**config.mk**
```make
export PLATFORM = asap7
export DESIGN_NAME = addsub_pipe
export DESIGN_NICKNAME = d
export VERILOG_FILES = /design/src/rtl/addsub_pipe.sv
export SDC_FILE = /design/constraint.sdc
export NUM_CORES = 1
export LEC_CHECK = 0
export BUFFER_PORTS_ARGS = -buffer_cell BUFx2_ASAP7_75t_R
export CAP_MARGIN = 20
export CORE_MARGIN = 1.5
export CORE_UTILIZATION = 64
export CORNER = TC
export CTS_CLUSTER_DIAMETER = 50
export DETAILED_ROUTE_END_ITERATION = 10
export PLACE_DENSITY = 0.87
export SLEW_MARGIN = 25
export SYNTH_ARGS = -nofsm -noshare
export SYNTH_HDL_FRONTEND = slang
export SYNTH_SLANG_ARGS = --single-unit
```
**constraint.sdc**
```tcl
# times in ps, capacitances in fF
create_clock -name clk -period 1310 [get_ports clk]
set_clock_uncertainty 15 [all_clocks]
set_input_delay 262 -clock clk [delete_from_list [all_inputs] [get_ports clk]]
set_output_delay 262 -clock clk [all_outputs]
set_load 1 [all_outputs]
```
**src/rtl/addsub_pipe.sv**
```systemverilog
// addsub_pipe: pipelined WIDTH-bit add/subtract, one CHUNK-bit slice per stage.
// Carry ripples through registered stage boundaries; valid/ready in and out.
//
// Ports:
//   clk       rising-edge clock
//   rst       synchronous active-high reset, discards all in-flight ops
//   in_valid  operand bundle valid          in_ready  unit accepts this cycle
//   a, b      operands (WIDTH)              sub       0: a+b, 1: a-b
//   out_valid result valid                  out_ready downstream accepts result
//   sum       result mod 2^WIDTH            cout      carry out of MSB
//   ovf       signed overflow
module addsub_pipe #(
    parameter int WIDTH = 32,
    parameter int CHUNK = 8
) (
    input  logic             clk,
    input  logic             rst,
    input  logic             in_valid,
    output logic             in_ready,
    input  logic [WIDTH-1:0] a,
    input  logic [WIDTH-1:0] b,
    input  logic             sub,
    output logic             out_valid,
    input  logic             out_ready,
    output logic [WIDTH-1:0] sum,
    output logic             cout,
    output logic             ovf
);

    localparam int STAGES = WIDTH / CHUNK;

    if (CHUNK < 1 || WIDTH % CHUNK != 0 || STAGES < 1 || STAGES > 32) begin : g_bad_param
        $error("addsub_pipe: WIDTH must be a multiple of CHUNK with 1..32 stages");
    end

    // One global enable: a stalled output freezes every stage, bubbles included.
    logic adv;
    assign adv      = ~(out_valid & ~out_ready);
    assign in_ready = adv;

    for (genvar k = 0; k < STAGES; k++) begin : g_st
        // Operand bits still to be consumed entering this stage, and result
        // bits produced so far leaving it.
        localparam int OW = (STAGES - k) * CHUNK;
        localparam int RW = (k + 1) * CHUNK;

        logic [OW-1:0]  pa;
        logic [OW-1:0]  pb;
        logic           pc;
        logic           pv;
        logic [RW-1:0]  res_d;
        logic [CHUNK:0] t;

        logic [RW-1:0]  res_q;
        logic           c_q;
        logic           v_q;

        assign t = {1'b0, pa[CHUNK-1:0]} + {1'b0, pb[CHUNK-1:0]}
                 + {{CHUNK{1'b0}}, pc};

        if (k == 0) begin : g_in
            // B is inverted at entry; the subtract "+1" enters as carry-in.
            assign pa    = a;
            assign pb    = b ^ {WIDTH{sub}};
            assign pc    = sub;
            assign pv    = in_valid;
            assign res_d = t[CHUNK-1:0];
        end else begin : g_in
            assign pa    = g_st[k-1].g_fwd.a_q;
            assign pb    = g_st[k-1].g_fwd.b_q;
            assign pc    = g_st[k-1].c_q;
            assign pv    = g_st[k-1].v_q;
            // New slice lands on top of the lower slices already computed.
            assign res_d = {t[CHUNK-1:0], g_st[k-1].res_q};
        end

        always_ff @(posedge clk) begin
            if (rst) begin
                v_q   <= 1'b0;
                c_q   <= 1'b0;
                res_q <= '0;
            end else if (adv) begin
                v_q   <= pv;
                c_q   <= t[CHUNK];
                res_q <= res_d;
            end
        end

        if (k < STAGES - 1) begin : g_fwd
            // Only the not-yet-consumed upper operand slices travel on.
            logic [OW-CHUNK-1:0] a_q;
            logic [OW-CHUNK-1:0] b_q;

            always_ff @(posedge clk) begin
                if (rst) begin
                    a_q <= '0;
                    b_q <= '0;
                end else if (adv) begin
                    a_q <= pa[OW-1:CHUNK];
                    b_q <= pb[OW-1:CHUNK];
                end
            end
        end else begin : g_last
            // Carry into the MSB is recovered as a ^ b ^ sum at that bit.
            logic ovf_q;

            always_ff @(posedge clk) begin
                if (rst) begin
                    ovf_q <= 1'b0;
                end else if (adv) begin
                    ovf_q <= pa[CHUNK-1] ^ pb[CHUNK-1] ^ t[CHUNK-1] ^ t[CHUNK];
                end
            end
        end
    end

    assign out_valid = g_st[STAGES-1].v_q;
    assign sum       = g_st[STAGES-1].res_q;
    assign cout      = g_st[STAGES-1].c_q;
    assign ovf       = g_st[STAGES-1].g_last.ovf_q;

endmodule

```
==> qor.yml, run 1 <==
run_status:
  status: "complete, no violations"
timing:
  rsz0062_at_grt: "false"
  slew_headroom_pct: 5.498
  fin_crit_ps: 670.5
  hold_viol_final: 0
  setup_viol: 0
  drv_slew: 0
  period_share_pct: 51.18
  finalSetupTns_ps: 0
  worst_pin_slew_ps: 302.4
  fmax_mhz: 1491
setup_path:
  cp_top_family: "buffers and inverters"
  end_kind: "output port"
  critPathMaxFanout: 44
  crit_chain: "BUFx2 > NOR2x1 > INVx4 > BUFx2"
  slowest_delay_ps: 42
  crit_buf_inv: 3
  start_kind: "primary input"
  crit_path_top_delay_cell: "INVx4"
  required_ps: 1033
  cpMostUsedCell: "BUFx2"
  arrival_ps: 394
  critPathKind: "in -> out"
global_route:
  m4_usage_pct: 2.876
  grtUsageTotal_pct: 8.188
  grt_pass1_wl_um: 3303
  grt_pass1_vias: 7102
  grt-ovfl-total: 0
  globalRoutem3Util_pct: 14.19
  top_usage_layer: "M2"
  m2_usage_pct: 20.69
  grt_max_degree: 130
flow_run:
  cap_violations: 0
synth:
  synth-seq-area-share_pct: 42.22
  synth_fp_nets: 1014
  synth_area_um2: 127.8
  synth_area_leaders: "DFFHQNx1, OA211x2, NAND2x1, XNOR2x2, XOR2x2"
  synth_top_area_share_pct: 42.22
  netlist_instances: 935
  ys_ff_latch: 185
  synth_top_cell_by_area: "DFFHQNx1"
  synth_cell_types: 30
  yosysWarnings: 1
  synth.avg_cell_area_um2: 0.1367
floorplanning:
  design.die.area_um2: 293.4
  initial_core_util_pct: 65.84
  die_y_um: 17.13
  pin_count: 105
  die_w_um: 17.13
  core_area_um2: 194.1
  rows: 51
clocking:
  cts_tree: "built"
  cts.clk_slew.worst_paths_ps: 17
  root_buffer: "BUFx4"
  cts-buffers-inserted: 17
  htreeDepth: 4
  clock-sinks: 185
  ctsResizeCount: 0
  ctsLongestPathBuffers: 2
  cts_hold_buf: 0
  clock_latency_ps: 85
  postCtsSetupBuffers: 0
min_path:
  hold_class: "reg -> reg"
drt:
  via_count: 7894
  via_per_inst: 7.099
  drtPass1Iterations: 4
  drc: 0
  wire_per_inst_um: 1.807
  wl_um: 2009
  drtAntennaViolNets: 0
  drt_iter0_drc: 264
pwr:
  seqPwrFrac_pct: 50.1
  clkPwrFrac_pct: 33.2
  powerDensity_nw_per_um2: 2771
  swShare_pct: 24.97
  power.leakage_nw: 128.8
  p_int_uw: 292.1
  pwr-share-comb_pct: 16.7
  irDropWorstVdd_v: 0.0008001
  p_switching_uw: 97.23
layout:
  antenna_cells: 0
  fin_nets: 1078
  final_cell_mix: "DFFHQNx1, OA211x2, NAND2x1"
  drive_gt1_share_pct: 47.72
  final_util_pct: 72.42
  num-fill-cells: 971
  final_common_cell: "DFFHQNx1"
  layout-area-overhead-vs-synth_pct: 9.995
placed_design:
  place_hpwl_um: 1372
  gp_congestion: 0.5125
  io_buffers: 104
-- cells by family after synthesis --
| group | synth area share [%] |
|---|---|
| simple gates | 15.16 |
| buf+inv | 8.113 |
| compound gates | 21.06 |
| flops | 42.22 |
| xor+xnor | 9.174 |
| fa+ha+maj | 4.267 |
-- cells in the mapped netlist --
cell type / instances
AND2x2: 13
AND3x1: 1
AND4x1: 2
AO211x2: 1
AO21x1: 11
AO22x1: 1
AO32x1: 1
AO33x2: 1
AOI21x1: 7
AOI22x1: 1
BUFx2: 65
BUFx4f: 1
BUFx6f: 2
DFFHQNx1: 185
FAx1: 10
INVx1: 118
INVx2: 1
MAJx2: 26
NAND2x1: 169
NOR2x1: 6
OA211x2: 184
OA21x2: 17
OA22x2: 4
OAI21x1: 5
OR2x2: 18
OR3x1: 11
OR4x1: 1
XNOR2x1: 1
XNOR2x2: 39
XOR2x2: 33
-- power by group through the flow --
stage | registers [mW] | clock network [mW] | logic (mW)
global placement | 0.201 | 0 | 0.0632
floorplan | 0.199 | 0 | 0.0547
CTS | 0.195 | 0.130 | 0.0642
detailed placement | 0.201 | 0 | 0.0640
finish | 0.195 | 0.129 | 0.0650
global route | 0.196 | 0.135 | 0.0681
-- registers in the layout (all words and copies together), names as in the netlist --
register / cells
g_st.res_q: 48
ovf: 1
out_valid: 1
g_st.v_q: 3
sum: 32
g_st.g_fwd.b_q: 48
g_st.c_q: 3
g_st.g_fwd.a_q: 48
cout: 1
-- layer usage --
layer / wire length (um) / share of wire [%]
M5: 68 / 3.4
M3: 879 / 44
M6: 0 / 0
M2: 887 / 44
M7: 0 / 0
M4: 173 / 8.6
-- worst register-to-register path, stage by stage, from the launching register on --
cell and delay, ps:
DFFHQNx1 54, INVx1 19, FAx1 31, MAJx2 37, MAJx2 30, INVx1 13
FAx1 27, MAJx2 36, MAJx2 32, MAJx2 32, MAJx2 32, XNOR2x2 30
OA21x2 20
-- path summary, 6_finish.rpt --
kind,startpoint,end,slack (ps),depth (start not counted)
setup / recovery,out_ready,in_ready,640,4
hold / removal,g_st[2].v_q,out_valid,43,1
setup reg to reg,g_st[2].c_q,ovf,888,12
hold reg to reg,g_st[2].v_q,out_valid,43,1
-- per-stage QoR --
| step | total power [mW] | area (um^2) | hold WS [ps] | setup WS (ps) | cells |
|---|---|---|---|---|---|
| after global placement | 0.2637 | 133.7 | 43.17 | 645.6 | 1077 |
| after global routing | 0.3987 | 140.6 | 46.61 | 635.7 | 1112 |
| final | 0.3894 | 140.6 | 43.34 | 639.5 | 1112 |
| after floorplan | 0.2541 | 127.8 | 39.04 | 635.5 | 935 |
| after CTS | 0.3897 | 138.8 | 43.71 | 642.9 | 1107 |
| after detailed placement | 0.2647 | 133.7 | 43.45 | 643.7 | 1077 |
-- cell type report --
type / instances / area, um^2 / area share (%)
clock buffers: 22 / 4.170 / 2.967
clock inverters: 8 / 0.9331 / 0.6639
inverters: 119 / 5.293 / 3.766
well taps: 102 / 2.974 / 2.116
multi-input cells: 563 / 63.47 / 45.16
repair buffers: 113 / 9.769 / 6.950
flip-flops and latches: 185 / 53.95 / 38.38
No activity file was read; power rests on OpenSTA's default activity.
==> run 2: changes to the inputs <==
--- a/config.mk
+++ b/config.mk
@@ -8,11 +8,11 @@
 export BUFFER_PORTS_ARGS = -buffer_cell BUFx2_ASAP7_75t_R
 export CAP_MARGIN = 20
 export CORE_MARGIN = 1.5
-export CORE_UTILIZATION = 64
+export CORE_UTILIZATION = 59
 export CORNER = TC
 export CTS_CLUSTER_DIAMETER = 50
 export DETAILED_ROUTE_END_ITERATION = 10
-export PLACE_DENSITY = 0.87
+export PLACE_DENSITY = 0.82
 export SLEW_MARGIN = 25
 export SYNTH_ARGS = -nofsm -noshare
 export SYNTH_HDL_FRONTEND = slang
==> constraint.sdc (replaced) <==
# times in ps, capacitances in fF
create_clock -name clk -period 700 [get_ports clk]
set_clock_uncertainty 15 [all_clocks]
set_input_delay 140 -clock clk [delete_from_list [all_inputs] [get_ports clk]]
set_output_delay 140 -clock clk [all_outputs]
set_load 1 [all_outputs]
==> qor.yml, run 2 (same netlist as run 1, synthesis figures left out) <==
clocking:
  ctsResizeCount: 0  # unchanged
  cts.clk_slew.worst_paths_ps: 18  # was 17 ps
  htreeDepth: 4  # unchanged
  postCtsSetupBuffers: 0  # unchanged
  cts_hold_buf: 0  # unchanged
  clock-sinks: 185  # unchanged
  ctsLongestPathBuffers: 2  # unchanged
  cts_tree: "built"  # unchanged
  root_buffer: "BUFx4"  # unchanged
  clock_latency_ps: 90  # was 85 ps
  cts-buffers-inserted: 17  # unchanged
global_route:
  grt_max_degree: 208  # was 130
  grtUsageTotal_pct: 7.612  # was 8.188%
  grt_pass1_wl_um: 3276  # was 3303 um
  grt-ovfl-total: 0  # unchanged
  grt_pass1_vias: 7078  # was 7102
setup_path:
  critPathKind: "reg -> out"  # was in -> out
  arrival_ps: 303  # was 394 ps
  start_kind: "register"  # was primary input
  r2r-end: "ovf"  # unchanged
  critPathMaxFanout: 66  # was 44
  slowest_delay_ps: 64  # was 42 ps
  cp_top_family: "buffers and inverters"  # unchanged
  cp_num_cells: 3  # was 4
  crit_chain: "NOR2x1 > INVx4 > BUFx2"  # was BUFx2 > NOR2x1 > INVx4 > BUFx2
  r2r-start: "g_st[2].g_fwd.a_q[0]"  # was g_st[2].c_q
  end_kind: "output port"  # unchanged
  reg2regPathDepth: 12  # unchanged
  crit_path_top_delay_cell: "DFFHQNx1"  # was INVx4
  required_ps: 545  # was 1033 ps
  rrSetupSlack_ps: 270  # was 888 ps
  crit_buf_inv: 2  # was 3
min_path:
  hold_end: "out_valid"  # unchanged
  hold_depth: 1  # unchanged
  min-delay-start: "g_st[2].v_q"  # unchanged
  hold_class: "reg -> reg"  # unchanged
layout:
  final_cell_mix: "DFFHQNx1, OA211x2, NAND2x1"  # unchanged
  drive_gt1_share_pct: 47.67  # was 47.72%
  antenna_cells: 0  # unchanged
  reg_top3: "g_st.g_fwd.a_q x48, g_st.g_fwd.b_q x48, g_st.res_q x48"  # unchanged
  layout-area-overhead-vs-synth_pct: 11.13  # was 9.995%
  final_common_cell: "DFFHQNx1"  # unchanged
  stdcell_count: 1117  # was 1112
  fin_nets: 1075  # was 1078
pwr:
  irDropWorstVdd_v: 0.001942  # was 0.0008001 V
  power.leakage_nw: 128.6  # was 128.8 nW
  powerDensity_nw_per_um2: 5327  # was 2771 nW/um^2
timing:
  rsz0062_at_grt: "false"  # unchanged
  slew_headroom_pct: 18.17  # was 5.498%
  finalSetupTns_ps: 0  # unchanged
  period_share_pct: 65.44
  hold_viol_final: 0  # unchanged
  fmax_mhz: 2183
  setup_viol: 0  # unchanged
  fin_crit_ps: 458.1
  worst_pin_slew_ps: 261.9  # was 302.4 ps
  hold-worst-slack_ps: 38.93  # was 43.34 ps
  drv_slew: 0  # unchanged
drt:
  wl_m4_um: 170  # was 173 um
  drtPass1Iterations: 4  # unchanged
  wl_um: 1988  # was 2009 um
  wire_per_inst_um: 1.780  # was 1.807 um
  drt_iter0_drc: 288  # was 264
  wl_m2_um: 892  # was 887 um
  drtAntennaViolNets: 0  # unchanged
  dr.max_layer_used: "M5"  # unchanged
  dr_wl_m3_um: 859  # was 879 um
  via_per_inst: 7.006  # was 7.099
  via_count: 7826  # was 7894
  drc: 0  # unchanged
flow_run:
  cap_violations: 0  # unchanged
placed_design:
  place_hpwl_um: 1364  # was 1372 um
  placedCellCount: 1083  # was 1077
  gp_congestion: 0.5124  # was 0.5125
  io_buffers: 104  # unchanged
floorplanning:
  pin_count: 105  # unchanged
  die_y_um: 17.72  # was 17.13 um
  die_w_um: 17.72  # was 17.13 um
  initial_core_util_pct: 59.67  # was 65.84%
  rows: 54  # was 51
  core_area_um2: 214.2  # was 194.1 um^2
  design.die.area_um2: 313.9  # was 293.4 um^2
run_status:
  status: "complete, no violations"  # unchanged
## run 2: cell types whose count changed in the layout (fill, tap and decap cells not counted), sizes merged
| cell | previous run | this run |
|---|---|---|
| BUF | 135 | 129 |
| CKINVDC | 1 | 7 |
| INV | 126 | 125 |
## run 2: layer usage
layer | vias up | GRT usage, %
M4 | 66 | 2.589
M2 | 4200 | 19.64
M5 | 0 | 2.251
M6 | 0 | 0
M1 | 3202 | -
M7 | - | 0
M3 | 358 | 13.07
## run 2: power breakdown
part / internal [mW] / switching (mW)
clock: 0.141 / 0.131
combinational: 0.0707 / 0.0493
sequential: 0.347 / 0.0180
total: 0.558 / 0.198
## run 2: how the worst max path moves through the flow
stage	slack, ps	endpoint	from
3_3_place_gp	232	g_st[0].res_q[7]	sub
4_1_cts	243	in_ready	out_valid
5_1_grt	226	in_ready	out_valid
6_report	242	in_ready	out_valid
2_1_floorplan	182	g_st[0].res_q[7]	sub
3_5_place_dp	230	g_st[0].res_q[7]	sub
## run 2: layout make-up
| cell class | instances | area (um^2) |
|---|---|---|
| Tap cell | 108 | 3.149 |
| Sequential cell | 185 | 53.95 |
| Clock buffer | 19 | 4.243 |
| Multi-Input combinational cell | 563 | 63.47 |
| Clock inverter | 13 | 2.858 |
| Fill cell | 1082 | 72.16 |
| Timing Repair Buffer | 110 | 9.040 |
| Inverter | 119 | 5.293 |
## run 2: metrics by stage
stage          worst slack [ps]  power [mW]  util (%)  cell area, um^2
3_3_place_gp              232.1      0.4939     62.58            134.0
5_1_grt                   225.9      0.7751     66.31            142.0
3_5_place_dp              230.4      0.4955     62.58            134.0
4_1_cts                   242.6      0.7586     65.90            141.1
2_1_floorplan             182.4      0.4755         -            127.8
6_report                  241.9      0.7564     66.31            142.0
## run 2: worst reg2reg max path: cells and delay by family, from the launching register on
family	cells	stage delay, ps
AO/OA/AOI/OAI	1	20
XOR/XNOR	1	29
buffers and inverters	2	33
flip-flops	1	49
adder cells (fa/ha/maj)	8	261
==> run 3: changes to the inputs <==
==> constraint.sdc (replaced) <==
# times in ps, capacitances in fF
create_clock -name clk -period 446 [get_ports clk]
set_clock_uncertainty 15 [all_clocks]
set_input_delay 89.2 -clock clk [delete_from_list [all_inputs] [get_ports clk]]
set_output_delay 89.2 -clock clk [all_outputs]
set_load 1 [all_outputs]
==> qor.yml, run 3 (same netlist as run 1, synthesis figures left out) <==
min_path:
  min-delay-start: "rst"  # was g_st[2].v_q
  hold_end: "out_valid"  # unchanged
  hold_depth: 2  # was 1
  hold_class: "in -> reg"  # was reg -> reg
timing:
  hold-worst-slack_ps: 16.52  # was 38.93 ps
  timing.final.ws_setup_ps: 29.80  # was 241.9 ps
  rsz0062_at_grt: "false"  # unchanged
  fmax_mhz: 2403
  worst_pin_slew_ps: 179.4  # was 261.9 ps
  setup_viol: 0  # unchanged
  fin_crit_ps: 416.2
  period_share_pct: 93.32
  drv_slew: 0  # unchanged
  slew_headroom_pct: 43.93  # was 18.17%
  hold_viol_final: 0  # unchanged
  finalSetupTns_ps: 0  # unchanged
clocking:
  ctsLongestPathBuffers: 2  # unchanged
  cts.clk_slew.worst_paths_ps: 19  # was 18 ps
  cts_tree: "built"  # unchanged
  htreeDepth: 4  # unchanged
  root_buffer: "BUFx4"  # unchanged
  cts-buffers-inserted: 17  # unchanged
  cts_hold_buf: 0  # unchanged
  clock_latency_ps: 86  # was 90 ps
  ctsResizeCount: 0  # unchanged
  postCtsSetupBuffers: 0  # unchanged
  clock-sinks: 185  # unchanged
layout:
  final_util_pct: 66.70  # was 66.31%
  stdcell_area_um2: 142.8  # was 142.0 um^2
  drive_gt1_share_pct: 47.88  # was 47.67%
  layout-area-overhead-vs-synth_pct: 11.79  # was 11.13%
  fin_nets: 1079  # was 1075
  final_cell_mix: "DFFHQNx1, OA211x2, NAND2x1"  # unchanged
  reg_top3: "g_st.g_fwd.a_q x48, g_st.g_fwd.b_q x48, g_st.res_q x48"  # unchanged
  antenna_cells: 0  # unchanged
  final_common_cell: "DFFHQNx1"  # unchanged
floorplanning:
  initial_core_util_pct: 59.67  # unchanged
  rows: 54  # unchanged
  core_area_um2: 214.2  # unchanged
  die_y_um: 17.72  # unchanged
  pin_count: 105  # unchanged
  die_w_um: 17.72  # unchanged
  design.die.area_um2: 313.9  # unchanged
placed_design:
  gp_congestion: 0.5109  # was 0.5124
  place_hpwl_um: 1387  # was 1364 um
  io_buffers: 104  # unchanged
  post_dp_cell_area_um2: 134.5  # was 134.0 um^2
  place_ws_ps: 28.68  # was 230.4 ps
drt:
  via_per_inst: 6.986  # was 7.006
  drt_iter0_drc: 233  # was 288
  drtPass1Iterations: 4  # unchanged
  drc: 0  # unchanged
  wire_per_inst_um: 1.792  # was 1.780 um
  wl_um: 2009  # was 1988 um
  drtAntennaViolNets: 0  # unchanged
  via_count: 7831  # was 7826
global_route:
  grt_max_degree: 208  # unchanged
  grt_pass1_wl_um: 3351  # was 3276 um
  grtUsageTotal_pct: 7.781  # was 7.612%
  grt-ovfl-total: 0  # unchanged
  grt_pass1_vias: 7145  # was 7078
pwr:
  powerDensity_nw_per_um2: 8620  # was 5327 nW/um^2
  irDropWorstVdd_v: 0.003395  # was 0.001942 V
  power.leakage_nw: 131.1  # was 128.6 nW
flow_run:
  cap_violations: 0  # unchanged
setup_path:
  critPathKind: "reg -> reg"  # was reg -> out
  arrival_ps: 472  # was 303 ps
  r2r-end: "ovf"  # unchanged
  start_kind: "register"  # unchanged
  required_ps: 502  # was 545 ps
  rrSetupSlack_ps: 30  # was 270 ps
  reg2regPathDepth: 12  # unchanged
  end_kind: "register"  # was output port
  r2r-start: "g_st[2].g_fwd.a_q[0]"  # unchanged
  critPathMaxFanout: 2  # was 66
run_status:
  status: "complete, no violations"  # unchanged
==> run 3: how the worst max path moves through the flow <==
stage / startpoint / endpoint / cells after the start
after floorplan: sub / g_st[0].res_q[7] / 12
after global placement: g_st[2].g_fwd.a_q[0] / ovf / 12
after detailed placement: g_st[2].g_fwd.a_q[0] / ovf / 12
after CTS: g_st[2].g_fwd.a_q[0] / ovf / 12
after global routing: g_st[2].g_fwd.a_q[0] / ovf / 12
final: g_st[2].g_fwd.a_q[0] / ovf / 12
==> run 3: stage by stage <==
| step | instances | power [mW] |
|---|---|---|
| CTS | 1119 | 1.236 |
| floorplan | 935 | 0.7464 |
| finish | 1121 | 1.231 |
| global route | 1121 | 1.260 |
| detailed placement | 1087 | 0.7785 |
| global placement | 1087 | 0.7763 |
==> run 3: where the power goes <==
group          switching, mW  internal, mW  total, mW
registers             0.0283         0.544      0.572
logic                 0.0778         0.111      0.189
clock network          0.206         0.264      0.470
total                  0.312         0.919       1.23
==> run 3: layout make-up <==
class | count | area [um^2]
Multi-Input combinational cell | 563 | 63.47
Inverter | 119 | 5.293
Fill cell | 1048 | 71.31
Tap cell | 108 | 3.149
Sequential cell | 185 | 53.95
Timing Repair Buffer | 114 | 9.564
Clock buffer | 21 | 5.118
Clock inverter | 11 | 2.304
==> run 3: metal layers <==
metal / wire (um) / track usage [%] / up-vias
M1: - / - / 3210
M7: 0 / 0 / -
M6: 0 / 0 / 0
M4: 167 / 2.417 / 66
M5: 73 / 2.517 / 0
M3: 860 / 13.38 / 378
M2: 907 / 20.09 / 4177
==> run 3: critical path, stage by stage, from the launching register on <==
cell	delay (ps)
DFFHQNx1	49
INVx1	19
FAx1	34
MAJx2	37
MAJx2	30
INVx1	13
FAx1	26
MAJx2	36
MAJx2	31
MAJx2	30
MAJx2	31
XNOR2x2	29
OA21x2	20
